File: src/rtl/ch_advert_tx.sv
// Cluster-head advert transmitter: builds 6-word CH advert packets
// from a self request or a hop-incremented relay request.
module ch_advert_tx #(
  parameter int WORD_WIDTH = 16,
  parameter logic [WORD_WIDTH-1:0] PKT_TYPE_CH = 16'h0002
) (
  input  logic                  clk,
  input  logic                  rst,
  input  logic                  HB_reset,
  input  logic [WORD_WIDTH-1:0] HB_CHlimit,
  input  logic [WORD_WIDTH-1:0] own_ID,
  input  logic                  en_self,
  input  logic [WORD_WIDTH-1:0] self_QValue,
  input  logic                  en_relay,
  input  logic [WORD_WIDTH-1:0] rCH_ID,
  input  logic [WORD_WIDTH-1:0] rCH_Hops,
  input  logic [WORD_WIDTH-1:0] rCH_QValue,
  output logic [WORD_WIDTH-1:0] tx_word,
  output logic                  tx_valid,
  input  logic                  tx_ready,
  output logic                  tx_last,
  output logic                  tx_busy,
  output logic                  tx_done,
  output logic                  relay_drop
);

  typedef logic [WORD_WIDTH-1:0] word_t;

  typedef enum logic [1:0] {
    S_IDLE,
    S_LOAD,
    S_SEND,
    S_DONE
  } state_t;

  state_t     state;
  logic       src;
  logic [2:0] idx;

  logic  self_pend;
  word_t self_q;
  logic  relay_pend;
  word_t relay_id;
  word_t relay_hops;
  word_t relay_q;

  word_t sh_own;
  word_t sh_id;
  word_t sh_hops;
  word_t sh_q;
  word_t sh_ck;

  word_t nh;
  logic  hop_bad;
  word_t ld_id;
  word_t ld_hops;
  word_t ld_q;
  word_t nxt_word;

  // An all-ones hop count would wrap, so it is rejected outright.
  assign nh      = rCH_Hops + WORD_WIDTH'(1);
  assign hop_bad = (&rCH_Hops) || (nh > HB_CHlimit);

  assign ld_id   = src ? relay_id   : own_ID;
  assign ld_hops = src ? relay_hops : '0;
  assign ld_q    = src ? relay_q    : self_q;

  assign tx_busy = (state != S_IDLE);

  // Word following the one currently presented.
  always_comb begin
    nxt_word = sh_ck;
    case (idx)
      3'd0:    nxt_word = sh_own;
      3'd1:    nxt_word = sh_id;
      3'd2:    nxt_word = sh_hops;
      3'd3:    nxt_word = sh_q;
      default: nxt_word = sh_ck;
    endcase
  end

  // Packet FSM plus request capture; capture runs after the
  // load-time clear so a request in the load cycle is kept.
  always_ff @(posedge clk) begin
    if (rst) begin
      state      <= S_IDLE;
      src        <= 1'b0;
      idx        <= '0;
      self_pend  <= 1'b0;
      self_q     <= '0;
      relay_pend <= 1'b0;
      relay_id   <= '0;
      relay_hops <= '0;
      relay_q    <= '0;
      sh_own     <= '0;
      sh_id      <= '0;
      sh_hops    <= '0;
      sh_q       <= '0;
      sh_ck      <= '0;
      tx_word    <= '0;
      tx_valid   <= 1'b0;
      tx_last    <= 1'b0;
      tx_done    <= 1'b0;
      relay_drop <= 1'b0;
    end else begin
      tx_done    <= 1'b0;
      relay_drop <= 1'b0;
      case (state)
        S_IDLE: begin
          if (self_pend) begin
            src   <= 1'b0;
            state <= S_LOAD;
          end else if (relay_pend) begin
            src   <= 1'b1;
            state <= S_LOAD;
          end
        end
        S_LOAD: begin
          sh_own  <= own_ID;
          sh_id   <= ld_id;
          sh_hops <= ld_hops;
          sh_q    <= ld_q;
          sh_ck   <= PKT_TYPE_CH ^ own_ID ^ ld_id
                     ^ ld_hops ^ ld_q;
          if (src) relay_pend <= 1'b0;
          else     self_pend  <= 1'b0;
          idx      <= '0;
          tx_word  <= PKT_TYPE_CH;
          tx_valid <= 1'b1;
          tx_last  <= 1'b0;
          state    <= S_SEND;
        end
        S_SEND: begin
          if (tx_ready) begin
            if (idx == 3'd5) begin
              tx_valid <= 1'b0;
              tx_last  <= 1'b0;
              tx_done  <= 1'b1;
              state    <= S_DONE;
            end else begin
              idx     <= idx + 3'd1;
              tx_word <= nxt_word;
              tx_last <= (idx == 3'd4);
            end
          end
        end
        S_DONE:  state <= S_IDLE;
        default: state <= S_IDLE;
      endcase

      if (HB_reset) begin
        self_pend  <= 1'b0;
        relay_pend <= 1'b0;
      end else begin
        if (en_self) begin
          self_pend <= 1'b1;
          self_q    <= self_QValue;
        end
        if (en_relay) begin
          if (hop_bad) begin
            relay_drop <= 1'b1;
          end else begin
            relay_pend <= 1'b1;
            relay_id   <= rCH_ID;
            relay_hops <= nh;
            relay_q    <= rCH_QValue;
          end
        end
      end
    end
  end

endmodule
File: config.mk
export PLATFORM = asap7
export DESIGN_NAME = ch_advert_tx
export DESIGN_NICKNAME = d
export VERILOG_FILES = /design/src/rtl/ch_advert_tx.sv
export SDC_FILE = /design/constraint.sdc
export NUM_CORES = 1
export LEC_CHECK = 0
export BUFFER_PORTS_ARGS = -buffer_cell BUFx3_ASAP7_75t_R
export CAP_MARGIN = 10
export CORE_MARGIN = 1
export CORE_UTILIZATION = 40
export CORNER = TC
export CTS_BUF_LIST = BUFx8_ASAP7_75t_R
export DETAILED_ROUTE_END_ITERATION = 8
export PLACE_DENSITY = 0.59
export RECOVER_POWER = 50
export SLEW_MARGIN = 20
export SYNTH_ARGS = -nofsm -noshare
export SYNTH_HDL_FRONTEND = slang
export SYNTH_SLANG_ARGS = --single-unit
File: constraint.sdc
# times in ps, capacitances in fF
create_clock -name clk -period 540 [get_ports clk]
set_input_delay 108 -clock clk [delete_from_list [all_inputs] [get_ports clk]]
set_output_delay 108 -clock clk [all_outputs]
set_load 1 [all_outputs]
File: asap7_excerpts/config.mk
# From asap7/config.mk (excerpt)
# A value set with ?= is a default, which the design's own settings replace.
export DONT_USE_CELLS          = *x1p*_ASAP7* *xp*_ASAP7*
export DONT_USE_CELLS          += SDF* ICG*
export IO_PLACER_H             ?= M4
export IO_PLACER_V             ?= M5
export MIN_ROUTING_LAYER       ?= M2
export MIN_CLK_ROUTING_LAYER   ?= M4
export MAX_ROUTING_LAYER       ?= M7
File: asap7_excerpts/tech.lef
# From asap7/lef/asap7_tech_1x_201209.lef (excerpt)
LAYER M2
  TYPE ROUTING ;
  DIRECTION HORIZONTAL ;
  WIDTH 0.018 ;
  PITCH 0.045 0.036 ;
END M2
LAYER M3
  TYPE ROUTING ;
  DIRECTION VERTICAL ;
  PITCH 0.036 ;
  WIDTH 0.018 ;
END M3
LAYER M4
  TYPE ROUTING ;
  DIRECTION HORIZONTAL ;
  PITCH 0.048 ;
  WIDTH 0.024 ;
END M4
LAYER M5
  TYPE ROUTING ;
  DIRECTION VERTICAL ;
  PITCH 0.048 ;
  WIDTH 0.024 ;
END M5
LAYER M6
  TYPE ROUTING ;
  DIRECTION HORIZONTAL ;
  PITCH 0.064 ;
  WIDTH 0.032 ;
END M6
LAYER M7
  TYPE ROUTING ;
  DIRECTION VERTICAL ;
  PITCH 0.064 ;
  WIDTH 0.032 ;
  TYPE ROUTING ;
  DIRECTION VERTICAL ;
END M7
# From asap7/lef/asap7sc7p5t_28_R_1x_220121a.lef (excerpt)
SITE asap7sc7p5t
  CLASS CORE ;
  SIZE 0.054 BY 0.270 ;
END asap7sc7p5t
File: asap7_excerpts/setRC.tcl
# From asap7/setRC.tcl (excerpt)
# Resistance in kohm and capacitance in fF, per um of wire. Final timing uses extracted values instead.
set_layer_rc -layer M2 -resistance 4.62311E-02 -capacitance 1.84542E-01
set_layer_rc -layer M3 -resistance 3.63251E-02 -capacitance 1.53955E-01
set_layer_rc -layer M4 -resistance 2.03083E-02 -capacitance 1.89434E-01
set_layer_rc -layer M5 -resistance 1.93005E-02 -capacitance 1.71593E-01
set_layer_rc -layer M6 -resistance 1.18619E-02 -capacitance 1.76146E-01
set_layer_rc -layer M7 -resistance 1.25311E-02 -capacitance 1.47030E-01
set_wire_rc -signal -resistance 3.23151E-02 -capacitance 1.73323E-01
set_wire_rc -clock -resistance 5.13971E-02 -capacitance 1.44549E-01
File: asap7_excerpts/cells.lib
/* Parts of the Liberty data used for synthesis and timing (excerpt, values as in the source). It
   holds, for a selection of cell families, the type with the most instances after synthesis (run
   1). It also covers part of the worst setup path after synthesis (run 1). Delay tables are given
   for some arcs of that path. The other tables are samples, cut to their first index points. Units
   and nominal conditions, the same in each file, are given once. Other cells, attributes and tables
   are omitted. */
/* asap7/lib/NLDM/asap7sc7p5t_INVBUF_RVT_TT_nldm_220122.lib.gz */
library (asap7sc7p5t_INVBUF_RVT_TT_nldm_211120) {
  delay_model : table_lookup;
  capacitive_load_unit (1,ff);
  leakage_power_unit : "1pW";
  time_unit : "1ps";
  voltage_unit : "1V";
  nom_temperature : 25;
  nom_voltage : 0.7;
  operating_conditions (PVT_0P7V_25C) {
    process : 1;
    temperature : 25;
    voltage : 0.7;
  }
  lu_table_template (delay_template_7x7_x1) {
    variable_1 : input_net_transition;
    variable_2 : total_output_net_capacitance;
  }
  cell (BUFx2_ASAP7_75t_R) {
    area : 0.0729;
    leakage_power () {
      value : 136.426;
    }
    pin (Y) {
      direction : output;
      function : "A";
      max_capacitance : 92.16;
    }
    pin (A) {
      direction : input;
      capacitance : 0.534279;
    }
  }
  cell (BUFx3_ASAP7_75t_R) {
    area : 0.08748;
    pin (Y) {
      direction : output;
      function : "A";
      max_capacitance : 92.16;
      timing () {
        related_pin : "A";
        timing_sense : positive_unate;
        timing_type : combinational;
        cell_fall (delay_template_7x7_x1) {
          index_1 ("5, 10, 20, 40, 80, 160, 320");
          index_2 ("1.44, 2.88, 5.76, 11.52, 23.04, 46.08, 92.16");
          values ( \
            "16.6395, 18.8667, 22.6254, 29.2754, 41.9648, 67.0208, 116.975", \
            "18.3329, 20.5664, 24.3236, 30.9962, 43.6936, 68.7655, 118.733", \
            "22.0225, 24.2364, 27.9728, 34.4761, 47.1618, 72.2073, 122.171", \
            "28.2286, 30.5576, 34.4179, 41.1153, 53.6814, 78.6843, 128.637", \
            "36.802, 39.3076, 43.3931, 50.3196, 63.009, 88.0221, 137.98", \
            "48.5232, 51.374, 55.7983, 62.9923, 75.8811, 100.929, 150.946", \
            "64.3952, 67.6884, 72.6856, 80.5673, 93.6845, 118.575, 168.232" \
          );
        }
      }
    }
    pin (A) {
      direction : input;
      capacitance : 0.62959;
    }
  }
  cell (INVx1_ASAP7_75t_R) {
    area : 0.04374;
    leakage_power () {
      value : 51.1588;
    }
    pin (Y) {
      direction : output;
      function : "!A";
      max_capacitance : 46.08;
    }
    pin (A) {
      direction : input;
      capacitance : 0.619928;
    }
  }
}
/* asap7/lib/NLDM/asap7sc7p5t_OA_RVT_TT_nldm_211120.lib.gz */
library (asap7sc7p5t_OA_RVT_TT_nldm_211120) {
  power_lut_template (power_template_7x7_x1) {
    variable_1 : input_transition_time;
    variable_2 : total_output_net_capacitance;
  }
  cell (OA211x2_ASAP7_75t_R) {
    area : 0.11664;
    leakage_power () {
      value : 158.446;
    }
    pin (Y) {
      direction : output;
      function : "(A1 * B * C) + (A2 * B * C)";
      max_capacitance : 92.16;
      internal_power () {
        related_pin : "C";
        when : "(!A1 * A2 * B)";
        rise_power (power_template_7x7_x1) {
          index_1 ("5, 10");
          index_2 ("1.44, 2.88, 5.76");
          values ( \
            "0.182451, 0.188444, 0.196101", \
            "0.18054, 0.186668, 0.194851" \
          );
        }
      }
    }
    pin (A1) {
      direction : input;
      capacitance : 0.488092;
    }
    pin (A2) {
      direction : input;
      capacitance : 0.516908;
    }
    pin (B) {
      direction : input;
      capacitance : 0.393812;
    }
    pin (C) {
      direction : input;
      capacitance : 0.404454;
    }
  }
}
/* asap7/lib/NLDM/asap7sc7p5t_SEQ_RVT_TT_nldm_220123.lib */
library (asap7sc7p5t_SEQ_RVT_TT_nldm_220123) {
  power_lut_template (passive_power_template_7x1) {
    variable_1 : input_transition_time;
  }
  cell (DFFHQNx1_ASAP7_75t_R) {
    area : 0.2916;
    leakage_power () {
      value : 229.737;
    }
    pin (QN) {
      direction : output;
      function : "IQN";
      max_capacitance : 46.08;
    }
    pin (CLK) {
      direction : input;
      capacitance : 0.474736;
      internal_power () {
        when : "(!D * !QN)";
        fall_power (passive_power_template_7x1) {
          index_1 ("5, 10");
          values ( \
            "0.573837, 0.570405" \
          );
        }
      }
    }
    pin (D) {
      direction : input;
      capacitance : 0.558822;
    }
    ff (IQN,IQNN) {
      clocked_on : "CLK";
      next_state : "!D";
    }
  }
}
/* asap7/lib/NLDM/asap7sc7p5t_SIMPLE_RVT_TT_nldm_211120.lib.gz */
library (asap7sc7p5t_SIMPLE_RVT_TT_nldm_211120) {
  lu_table_template (delay_template_7x7_x1) {
    variable_1 : input_net_transition;
    variable_2 : total_output_net_capacitance;
  }
  cell (AND4x1_ASAP7_75t_R) {
    area : 0.10206;
    pin (Y) {
      direction : output;
      function : "(A * B * C * D)";
      max_capacitance : 46.08;
      timing () {
        related_pin : "D";
        timing_sense : positive_unate;
        timing_type : combinational;
        cell_rise (delay_template_7x7_x1) {
          index_1 ("5, 10, 20, 40, 80, 160, 320");
          index_2 ("0.72, 1.44, 2.88, 5.76, 11.52, 23.04, 46.08");
          values ( \
            "29.5886, 33.749, 40.7354, 53.0173, 76.1411, 121.677, 212.504", \
            "30.4969, 34.6569, 41.6379, 53.9234, 77.0467, 122.586, 213.414", \
            "32.0554, 36.2086, 43.1849, 55.4628, 78.6047, 124.145, 214.974", \
            "34.6562, 38.8643, 45.865, 58.1706, 81.3226, 126.866, 217.701", \
            "38.5655, 42.8539, 50.0161, 62.5208, 85.8363, 131.424, 222.226", \
            "44.3207, 48.7929, 56.1568, 68.806, 92.2608, 138.17, 229.015", \
            "52.2976, 57.1565, 64.9363, 77.9742, 101.703, 147.589, 238.849" \
          );
        }
      }
    }
    pin (A) {
      direction : input;
      capacitance : 0.59462;
    }
    pin (B) {
      direction : input;
      capacitance : 0.552521;
    }
    pin (C) {
      direction : input;
      capacitance : 0.549304;
    }
    pin (D) {
      direction : input;
      capacitance : 0.567779;
    }
  }
}
# ---- Yosys cells after proc, flatten, opt, wreduce, memory -nomap -nowiden
# Cells that the tools add are included.
dict set report totals {
  reg_bits 172
  out_inout_bits 21
}
dict set report classes {
  n_addsub 2
  magnitude_cmp 1
  n_eq_ne 13
  mux 32
  n_bitwise 9
  n_reduce_logical 19
}
# op count
set op_table {}
lappend op_table {{two-way mux 16 bit} 5}
lappend op_table {{case mux 16 bit (4 select lines)} 1}
lappend op_table {{XOR 16 bit} 3}
lappend op_table {{case mux 16 bit (2 select lines)} 1}
lappend op_table {{adder 16 x 1 -> 16 bit (second input constant)} 1}
lappend op_table {{greater-than comparator 16 bit} 1}
lappend op_table {{AND reduction 16 bit} 1}
lappend op_table {{two-way mux 1 bit} 15}
lappend op_table {{AND reduction 3 bit} 4}
lappend op_table {{two-way mux 2 bit} 4}
lappend op_table {{case mux 2 bit (4 select lines)} 1}
lappend op_table {{AND reduction 2 bit} 4}
lappend op_table {{nonzero test 2 bit} 4}
lappend op_table {{== test 3 x 2 -> 1 bit (second input constant)} 2}
lappend op_table {{== test 3 bit (second input constant)} 2}
lappend op_table {{two-way mux 3 bit} 2}
lappend op_table {{!= test 2 bit (second input constant)} 3}
lappend op_table {{NOT 1 bit} 6}
lappend op_table {{case mux 3 bit (2 select lines)} 1}
lappend op_table {{OR reduction 3 bit} 2}
lappend op_table {{== test 2 bit (second input constant)} 2}
lappend op_table {{case mux 1 bit (2 select lines)} 2}
lappend op_table {{adder 3 x 1 -> 3 bit (second input constant)} 1}
lappend op_table {{== test 3 x 1 -> 1 bit (second input constant)} 1}
lappend op_table {{other kinds (7)} 7}

# ---- Longest topological paths before layout
# Gate-level depths: netlist (run 1).
dict set report depth {
  depth_word 5
  ltp_mapped 12
}

# ---- Least setup slack after synthesis (run 1)
# OpenSTA, ideal clock, no wires.
dict set report synth_timing {
  path_kind {input -> register}
  start {input port rCH_Hops[7]}
  end {register relay_hops[14]}
  setup_ps 20.6
  arrival_ps 464.3
  path_slack_ps 55.1
  cell_stages 11
  n_path_buf 3
  path_cell_list {BUFx2 > AND4x1 > AND4x1 > XNOR2x2 > XNOR2x2 > OR4x1 > AO211x2 > AO21x2 > BUFx4f > BUFx3 > AOI221x1}
}
dict set report synth_via {
  elab_chain_cells 5
  elab_cells_between_ends 6
}
# item line
set synth_rtl {}
lappend synth_rtl {{from (decl)} 16} ;# input logic [WORD_WIDTH-1:0] rCH_Hops,
lappend synth_rtl {{adder 16 x 1 -> 16 bit} 61} ;# assign nh = rCH_Hops + WORD_WIDTH'(1);
lappend synth_rtl {{greater-than comparator 16 bit} 62} ;# assign hop_bad = (&rCH_Hops) || (nh > HB_CHlimit);
lappend synth_rtl {{logical OR 1 bit} 62}
lappend synth_rtl {{NOT 1 bit (no line)} n/a}
lappend synth_rtl {{AND reduction 3 bit (no line)} n/a}
lappend synth_rtl {{to (signal assigned)} 165} ;# relay_hops <= nh;
lappend synth_rtl {{to (decl)} 44} ;# word_t relay_hops;
# Parallel ways exist; a longest one is shown, timed or not.
# A chain may end at the register's enable or synchronous reset.

# ---- Worst setup path in the final report (run 1)
dict set report layout_timing {
  start {register state[0]}
  end {register idx[0]}
}
dict set report layout_via {
  elab_chain_cells 3
  elab_cells_between_ends 7
}
# item line
set layout_rtl {}
lappend layout_rtl {{from (decl)} 36} ;# state_t state;
lappend layout_rtl {{from (signal assigned)} 86} ;# state <= S_IDLE;
lappend layout_rtl {{from (signal assigned)} 112} ;# state <= S_LOAD;
lappend layout_rtl {{from (signal assigned)} 115} ;# state <= S_LOAD;
lappend layout_rtl {{== test 2 bit or == test 2 x 1 -> 1 bit (tied branches)} 108} ;# case (state)
lappend layout_rtl {{!= test 2 bit (no line) or nonzero test 2 bit (tied branches)} n/a}
lappend layout_rtl {{AND reduction 3 bit (no line)} n/a}
lappend layout_rtl {{to (signal assigned)} 141} ;# idx <= idx + 3'd1;
lappend layout_rtl {{to (decl)} 38} ;# logic [2:0] idx;
# Parallel ways exist; a longest one is shown, timed or not.

# ---- The excerpt's cells in the synthesized netlist (run 1)
# cell_type count total_area_um2
set synth_cells_by_type {}
lappend synth_cells_by_type {DFFHQNx1 172 50.155}
lappend synth_cells_by_type {OA211x2 100 11.664}
lappend synth_cells_by_type {INVx1 99 4.330}
lappend synth_cells_by_type {BUFx2 82 5.978}
lappend synth_cells_by_type {AND4x1 18 1.837}
lappend synth_cells_by_type {BUFx3 2 0.175}
lappend synth_cells_by_type {{types not in the excerpt (31)} 587 70.946}
lappend synth_cells_by_type {{all cells} 1060 145.086}

# ---- Slew, load and delay along the worst setup path after synthesis (run 1)
# OpenSTA, ideal clock, no wires.
dict set report synth_launch {
  path_kind {input -> register}
  port_arrival_ps 108.0
}
# cell_type arc edge_in_out input_slew_ps fanout output_load_fF arc_delay_ps
set synth_arcs {}
lappend synth_arcs {BUFx2 {A -> Y} {rise -> rise} 0.0 8 5.57 24.3}
lappend synth_arcs {AND4x1 {D -> Y} {rise -> rise} 28.1 3 2.09 40.4}
lappend synth_arcs {AND4x1 {C -> Y} {rise -> rise} 26.4 2 1.93 39.6}
lappend synth_arcs {XNOR2x2 {B -> Y} {rise -> fall} 25.1 5 4.39 46.0}
lappend synth_arcs {XNOR2x2 {B -> Y} {fall -> fall} 21.8 1 0.59 28.1}
lappend synth_arcs {OR4x1 {A -> Y} {fall -> fall} 9.1 4 3.61 45.9}
lappend synth_arcs {AO211x2 {B -> Y} {fall -> fall} 33.4 2 1.08 29.5}
lappend synth_arcs {AO21x2 {A1 -> Y} {fall -> fall} 10.0 4 2.61 28.5}
lappend synth_arcs {BUFx4f {A -> Y} {fall -> fall} 15.5 10 8.20 26.5}
lappend synth_arcs {BUFx3 {A -> Y} {fall -> fall} 18.4 10 8.41 30.4}
lappend synth_arcs {AOI221x1 {B2 -> Y} {fall -> rise} 23.3 1 0.56 17.1}
dict set report synth_capture {
  arrival_ps 464.3
  t_required_ps 519.4
  path_slack_ps 55.1
}

==> results of run 1 <==
## worst reg2reg max path: cells and delay by family, from the launching register on
family / cells / stage delay [ps]
buffers and inverters: 2 / 218
AOI/OAI and AO/OA: 1 / 19
and+or+nand+nor: 3 / 130
DFF: 1 / 80
## power breakdown
group	total (mW)	internal (mW)	switching, mW
sequential	0.439	0.416	0.0233
clock	0.278	0.131	0.147
combinational	0.192	0.0998	0.0917
total	0.909	0.646	0.262
## per-layer routing
metal,routed length [um],GRT usage,vias up
M1,-,-,3932
M4,242,0.0250,66
M3,1530,0.170,453
M2,1500,0.232,5647
M7,0,0,-
M6,0,0,0
M5,66,0.0166,0
## through the flow
stage | hold slack (ps) | cell area (um2) | cells | utilization | setup WS, ps
after floorplan | 55.4 | 145 | 1060 | - | 55.1
after global placement | 57.2 | 154 | 1248 | 0.430 | 44.8
after detailed placement | 57.0 | 154 | 1248 | 0.430 | 41.4
after CTS | 57.8 | 159 | 1279 | 0.443 | 105
after global routing | 58.6 | 159 | 1279 | 0.442 | 67.9
final | 57.2 | 159 | 1279 | 0.442 | 80.6
## cell usage in the layout (no fill, tap or decap), types with 5 or more instances in the layout
cell type / instances
AND2x2: 26
OAI21x1: 6
DFFHQNx1: 171
BUFx8: 19
OA22x2: 14
BUFx6f: 6
XNOR2x2: 47
NAND3x1: 7
XOR2x2: 21
INVx1: 100
AO21x1: 63
AND3x1: 58
OR4x1: 5
OA211x2: 100
OAI22x1: 5
OR3x1: 45
OA21x2: 41
BUFx2: 27
AOI221x1: 49
AND4x1: 18
AOI211x1: 50
BUFx3: 108
NAND2x1: 67
NOR2x1: 45
## Yosys cell counts (2+ instances only)
library cell and n:
DFFHQNx1 172, AND5x1 2, BUFx3 2, OR2x2 4
AOI21x1 4, OA21x2 41, AO21x1 63, OA22x2 14
BUFx2 82, OAI21x1 6, AOI221x1 49, OR4x1 5
NAND2x1 67, AND4x1 18, OR3x1 45, NAND3x1 7
AND3x1 58, AND2x2 26, AO221x1 4, AO32x1 4
BUFx4f 4, XNOR2x2 47, OA211x2 100, NOR2x1 45
MAJx2 2, AO22x1 2, AOI211x1 50, OAI22x1 5
BUFx12f 2, XOR2x2 21, INVx1 99, AO211x2 3
BUFx6f 3
## layout make-up
type                       instances  area (um2)
tap                              140        4.08
inverter                          99        4.33
sequential                       172        50.2
clock buffer                      19        3.32
fill                            1837         201
multi-input combinational        696        83.0
clock inverter                    12        1.50
timing repair buffer             141        12.3
## cells by family (layout without fill, tap and decap cells)
| group | count (synthesis) | count (layout) | share of synthesized area |
|---|---|---|---|
| simple gates | 278 | 278 | 0.174 |
| compound gates | 347 | 347 | 0.320 |
| xor+xnor | 69 | 69 | 0.0764 |
| flops | 172 | 172 | 0.346 |
| buf+inv | 192 | 271 | 0.0821 |
| fa+ha+maj | 2 | 2 | 0.00181 |
## worst min path at each step
stage               slack, ps      start   endpoint
finish                     57    sh_q[8]    sh_q[8]
global route               59   sh_ck[5]   sh_ck[5]
CTS                        58  sh_ck[14]  sh_ck[14]
detailed placement         57    sh_q[5]    sh_q[5]
global placement           57   sh_q[14]   sh_q[14]
floorplan                  55   sh_q[10]   sh_q[10]
==> run metrics, run 1 <==
H-tree lvl count 4; Die Width 21.0 um; CTS sink cnt 172; GP Congestion 0.557; Worst EP required 591 ps; gr usage total 0.0908; fin crit share 0.851; Area Overhead vs Synth 9.41%; Seq/Total Area, Yosys 0.346; Std-Cell Rows 70; vias in the first global route 9,005; Pwr Total 909 uW; FMAX 2180 MHz; Setup Fix Bufs, Post-CTS 0; status finished, violations left; asr flop ratio synth 0; kind of cell adding the most delay to the critical path buffers and inverters; Clock transition at path regs 20 ps; Detailed Routing Iterations Pass 1 4; count of different cell masters after synthesis 37; area leader, netlist DFFHQNx1; Critical-path top delay cell BUFx2; Worst Path Arrival 511 ps; CP Depth 6; NumNets Final 1,229; Reg-to-Reg End idx[0]; max-slew violation count 100; post-cts resize count 0; setup TNS 0 ps; Mapped Cells 1,060; total grt overflow 0; die area 443 um2; post-synthesis register bit count 172; hold-critical path depth 1; Final setup viols 0; Main synth FF type DFFHQNx1; reg2reg start state[0]; port bufs 122; Initial DRC Count 238; syn_area_per_cell 0.137 um2; Skew-Pair Late Insertion Delay 65 ps; Post-CTS Hold Buffers 0; crit path cell chain INVx1, NAND2x1, BUFx2, AND3x1, AO21x1, AND2x2; area of the core 359 um2; Max Buffers Root-to-Sink 2; Syn Nets 1,162; via count 10,098; post-route ant nets 0; violated checks capacitance limit, slew limit; CTS Buf Count 17; CTS tree done; crit start category flop; PwrDens 5720 nW/um2; Worst path max stage delay 190 ps; flop2flop setup slack 81 ps; Clock Root Buffer BUFx8; crit end category flop; layout cell share with drive strength beyond 1 0.379; VDD IR max 1.87 mV; Tmin final 459 ps; Avg WL per Cell 2.61 um; Post-DP HPWL 2.40 mm; top cells by area, synth DFFHQNx1, OA211x2, AOI221x1; total routed wirelength 3.33 mm; Crit Path Max Fanout 99; antenna cells 0; leakage 133 nW; Cell Area, Synth 145 um2; Hold WC Path Type reg -> reg; Final Hold Viols 0; cell depth of the worst flop-to-flop path 6; WP buf/inv 2; vias per cell 7.90; RSZ-0062 raised after global routing false; Worst Setup EP idx[0]; Synthesis Warnings 1; worst rel slew slack -0.481; DRC 0; I/O pin cnt 123; Die Y 21.0 um; post-synth top area share 0.346; Initial Util 0.404; Critical Setup Path Class reg -> reg; clk_skew 6.12 ps; slew of the pin with the lowest slew margin 474 ps; first-pass GRT wire length 5.04 mm; MaxCap Viol Count 1; CP Launch Point state[0]; largest net degree at the start of global routing 100
(Power assumes the default switching activity.)
==> run 2: changes to the inputs <==
- PLACE_DENSITY: 0.59 -> 0.61
- clock period: 540 -> 410 ps (I/O delays scaled with it)
==> run 2 against run 1 <==
  * The flow now finishes without violations
  * Sequential power grew 31%
  * Worst setup slack lost 54 ps
  * Clock skew shrank 0.54 ps
  * Worst hold slack lost 18 ps
  * Highest routed layer unchanged
  * Power grew 32%
  * Largest cell class unchanged
  * Largest power group unchanged
  * Utilization grew 1.7 points
  * Critical endpoint is now relay_id[11]
==> run metrics, run 2 (synthesis results as in run 1) <==
NumNets Final 1,289; vias in the first global route 9,148; Worst Setup EP relay_id[11]; MaxCap Viol Count 0; Reg-to-Reg End sh_ck[6]; sw frac 0.296; Clk pwr share 0.303; Worst EP required 454 ps; Max Buffers Root-to-Sink 2; M3 WL 1.46 mm; combinational power share 0.218; leakage 142 nW; FMAX 2610 MHz; CTS Buf Count 17; fin crit share 0.934; via count 10,085; Skew-Pair Late Insertion Delay 65 ps; Final Hold Viols 0; Setup Fix Bufs, Post-CTS 0; FILL cells 1,808; antenna cells 0; slew of the pin with the lowest slew margin 186 ps; M2 WL 1.47 mm; FF+latch area 50.2 um2; WL M4 225 um; total grt overflow 0; post-route ant nets 0; Critical Setup Path Class in -> reg; Std-Cell Rows 70; Final setup viols 0; max-slew violation count 0; CP Launch Point rCH_Hops[1]; commonest non-fill, non-tap cell in the layout DFFHQNx1; Die Width 21.0 um; post-cts resize count 0; M4 Use GR 0.0232; reg2reg start state[0]; first-pass GRT wire length 4.94 mm; H-tree lvl count 4; GRT busiest layer M2; I/O pin cnt 123; vias per cell 7.53; Hold WC Path Type in -> reg; Detailed Routing Iterations Pass 1 4; crit end category flop; Initial Util 0.404; footprint of the multi-input gates 83.1 um2; Clock transition at path regs 21 ps; Flop pwr share 0.480; final worst slack 26.9 ps; VDD IR max 3.14 mV; grt M2 use 0.226; Clock Root Buffer BUFx8; RSZ-0062 raised after global routing false; Avg WL per Cell 2.42 um; port bufs 122; Net Sw Power 355 uW; CTS tree done; total routed wirelength 3.24 mm; Post-CTS Hold Buffers 0; GR Util M3 0.163; worst rel slew slack 0.420; die area 443 um2; GP Congestion 0.539; Worst Path Arrival 428 ps; Tmin final 383 ps; flop2flop setup slack 33 ps; PwrDens 7290 nW/um2; layout cell share with drive strength beyond 1 0.412; Crit Path Max Fanout 27; Initial DRC Count 266; worst slack at placement -35.0 ps; most frequent cells in the layout DFFHQNx1, BUFx3, INVx1, OA211x2, NAND2x1; crit start category primary input; status finished, final reports clean; gr usage total 0.0883; largest net degree at the start of global routing 100; DRC 0; clk_skew 5.59 ps; CTS sink cnt 172; area of the core 359 um2; fin util 0.458; Internal Pwr Total 845 uW; Post-DP HPWL 2.41 mm; Die Y 21.0 um; cell depth of the worst flop-to-flop path 5; Area Overhead vs Synth 13.5%
==> run 2: changes by cell type in the layout (fill, tap and decap cells not counted), moves of 2 or more <==
cell and delta:
BUFx3 +54, BUFx8 -2, BUFx2 +3, BUFx6f +2
==> run 2: area by class of cell <==
type	instances	area share
clock inverter	15	0.0135
tap	140	0.0248
clock buffer	17	0.0181
multi-input combinational	696	0.505
timing repair buffer	201	0.108
sequential	172	0.305
inverter	99	0.0263
==> run 2: worst min path at each step <==
stage | cells after the start | endpoint | slack [ps] | from
floorplan | 1 | sh_q[10] | 55 | sh_q[10]
global placement | 1 | sh_ck[14] | 57 | sh_ck[14]
detailed placement | 1 | sh_q[11] | 57 | sh_q[11]
CTS | 3 | relay_drop | 38 | en_relay
global route | 3 | relay_drop | 37 | en_relay
finish | 3 | relay_drop | 39 | en_relay
==> run 2: per-layer routing <==
metal	part of all wire	up-vias
M4	0.069	65
M3	0.45	408
M2	0.45	5560
M1	-	4052
M7	0	-
M6	0	0
M5	0.026	0
==> run 2: stage by stage <==
step / setup TNS, ps / cells / hold WS, ps / area, um2 / power, mW
4_1_cts: 0 / 1340 / 38.1 / 165 / 1.21
3_3_place_gp: -1619 / 1308 / 57.0 / 160 / 0.859
6_report: 0 / 1340 / 39.2 / 165 / 1.20
3_5_place_dp: -1628 / 1308 / 56.9 / 160 / 0.860
5_1_grt: 0 / 1340 / 36.9 / 165 / 1.23
2_1_floorplan: -1639 / 1060 / 55.4 / 146 / 0.800
==> run 2: power by group through the flow <==
stage | clock network (mW) | logic, mW | registers, mW
global placement | 0 | 0.264 | 0.595
global route | 0.380 | 0.275 | 0.577
detailed placement | 0 | 0.265 | 0.595
finish | 0.363 | 0.261 | 0.576
floorplan | 0 | 0.212 | 0.588
CTS | 0.365 | 0.266 | 0.576
==> run 2: critical path, stage by stage <==
cell	delay, ps
BUFx3	17
AND4x1	35
AND4x1	40
XNOR2x2	41
BUFx3	23
XOR2x2	34
AO32x1	29
AOI221x1	28
AO21x2	37
BUFx6f	29
AOI221x1	22
==> run 3: changes to the inputs <==
- PLACE_DENSITY: 0.61 -> 0.62
- SLEW_MARGIN: 20 -> 10
- clock period: 410 -> 360 ps (I/O delays scaled with it)
==> run 3 against run 2 <==
  * Non-clock buffer count up 15
  * First-iteration DRC count up 7.1%
  * Critical path type unchanged
  * The run now ends with setup timing unresolved
  * Worst setup slack worse by 36 ps
==> run metrics, run 3 (synthesis results as in run 1) <==
Final Hold Viols 0; Skew-Pair Late Insertion Delay 65 ps; RSZ-0062 raised after global routing true; reg2reg start idx[1]; die area 443 um2; first-pass GRT wire length 5.01 mm; VDD IR max 3.48 mV; Post-CTS Hold Buffers 0; Area Overhead vs Synth 15.0%; final worst slack -8.83 ps; DRC 0; area of the core 359 um2; Initial DRC Count 285; CTS tree done; commonest non-fill, non-tap cell in the layout BUFx3; CTS sink cnt 172; Final setup viols 48; fin util 0.464; Initial Util 0.404; NumNets Final 1,304; via count 10,215; largest net degree at the start of global routing 76; Die Y 21.0 um; Critical Setup Path Class in -> reg; Post-DP HPWL 2.43 mm; worst rel slew slack 0.542; Tmin final 369 ps; status finished, violations left; max-slew violation count 0; most frequent cells in the layout BUFx3, DFFHQNx1, INVx1; crit end category flop; Worst Path Arrival 411 ps; Worst EP required 402 ps; port bufs 122; hold-critical path depth 3; setup TNS -269 ps; Std-Cell Rows 70; antenna cells 0; H-tree lvl count 4; Hold WC Path Type in -> reg; Finished Cell Area 167 um2; total grt overflow 0; Die Width 21.0 um; M4 Use GR 0.0190; PwrDens 8100 nW/um2; vias per cell 7.55; Clock Root Buffer BUFx8; CTS Buf Count 17; I/O pin cnt 123; flop2flop setup slack 45 ps; Detailed Routing Iterations Pass 1 4; post-route ant nets 0; Crit Path Max Fanout 24; GRT busiest layer M2; Avg WL per Cell 2.42 um; Reg-to-Reg End tx_word[2]; gr usage total 0.0897; GR Util M3 0.166; cell depth of the worst flop-to-flop path 7; crit start category primary input; hold endpoint relay_drop; total routed wirelength 3.28 mm; hold path start en_relay; worst slack at placement -78.8 ps; placement-stage cell area 161 um2; violated checks setup timing; layout cell share with drive strength beyond 1 0.420; FMAX 2710 MHz; clk_skew 6.11 ps; slew of the pin with the lowest slew margin 146 ps; vias in the first global route 9,244; grt M2 use 0.233; Max Buffers Root-to-Sink 2; Clock transition at path regs 21 ps; GP Congestion 0.550; leakage 148 nW; fin crit share 1.02; MaxCap Viol Count 0
-- run 3: cell count changes in the layout (fill, tap and decap cells not counted), moves of 4 or more --
cell	previous run	this run
BUFx3	162	190
BUFx2	30	3
BUFx6f	8	15
BUFx12f	0	4
-- run 3: power breakdown --
group	total (mW)	internal, mW	switching, mW	leakage [nW]
clock network	0.384	0.174	0.210	5.07
registers	0.658	0.625	0.0332	38.3
logic	0.309	0.166	0.143	105
-- run 3: cell type report --
| type | count | area (um2) |
|---|---|---|
| Clock buffer | 17 | 2.97 |
| Tap cell | 140 | 4.08 |
| Sequential cell | 172 | 50.2 |
| Timing Repair Buffer | 216 | 20.8 |
| Fill cell | 1787 | 192 |
| Clock inverter | 13 | 1.17 |
| Multi-Input combinational cell | 696 | 83.3 |
| Inverter | 99 | 4.33 |
-- run 3: worst max path at each step --
stage	startpoint	to	slack [ps]	cells after the start
floorplan	rCH_Hops[4]	relay_hops[13]	-81	12
global placement	rCH_Hops[6]	relay_id[10]	-77	11
detailed placement	rCH_Hops[6]	relay_id[7]	-79	11
CTS	rCH_Hops[6]	relay_id[6]	-2	10
global route	rCH_Hops[1]	relay_id[6]	-11	10
finish	rCH_Hops[6]	relay_id[6]	-9	10
-- run 3: through the flow --
step	std cells	power (mW)	hold slack [ps]
3_3_place_gp	1321	0.981	57.1
5_1_grt	1353	1.39	29.8
4_1_cts	1352	1.35	30.4
3_5_place_dp	1321	0.983	57.1
6_report	1353	1.35	31.1
2_1_floorplan	1060	0.912	55.4
-- run 3: worst max-delay path, stage by stage --
cell      delay (ps)
BUFx12f           12
AND4x2            42
AND4x1            39
XNOR2x2           40
XNOR2x2           26
OR4x1             50
OR4x1             39
OA31x2            38
BUFx12f           29
AOI221x1          19
-- run 3: repair_timing --
item                                   CTS  global route
pin swaps                                2             6
setup endpoints to repair               48            49
endpoints found under the hold margin    0             0
resized for setup                       21             4
setup buffers                            1             1
-- run 3: per-layer routing --
metal / routed length (um) / part of all wire
M3: 1500 / 0.46
M6: 0 / 0
M4: 243 / 0.074
M2: 1460 / 0.44
M5: 76 / 0.023
M7: 0 / 0
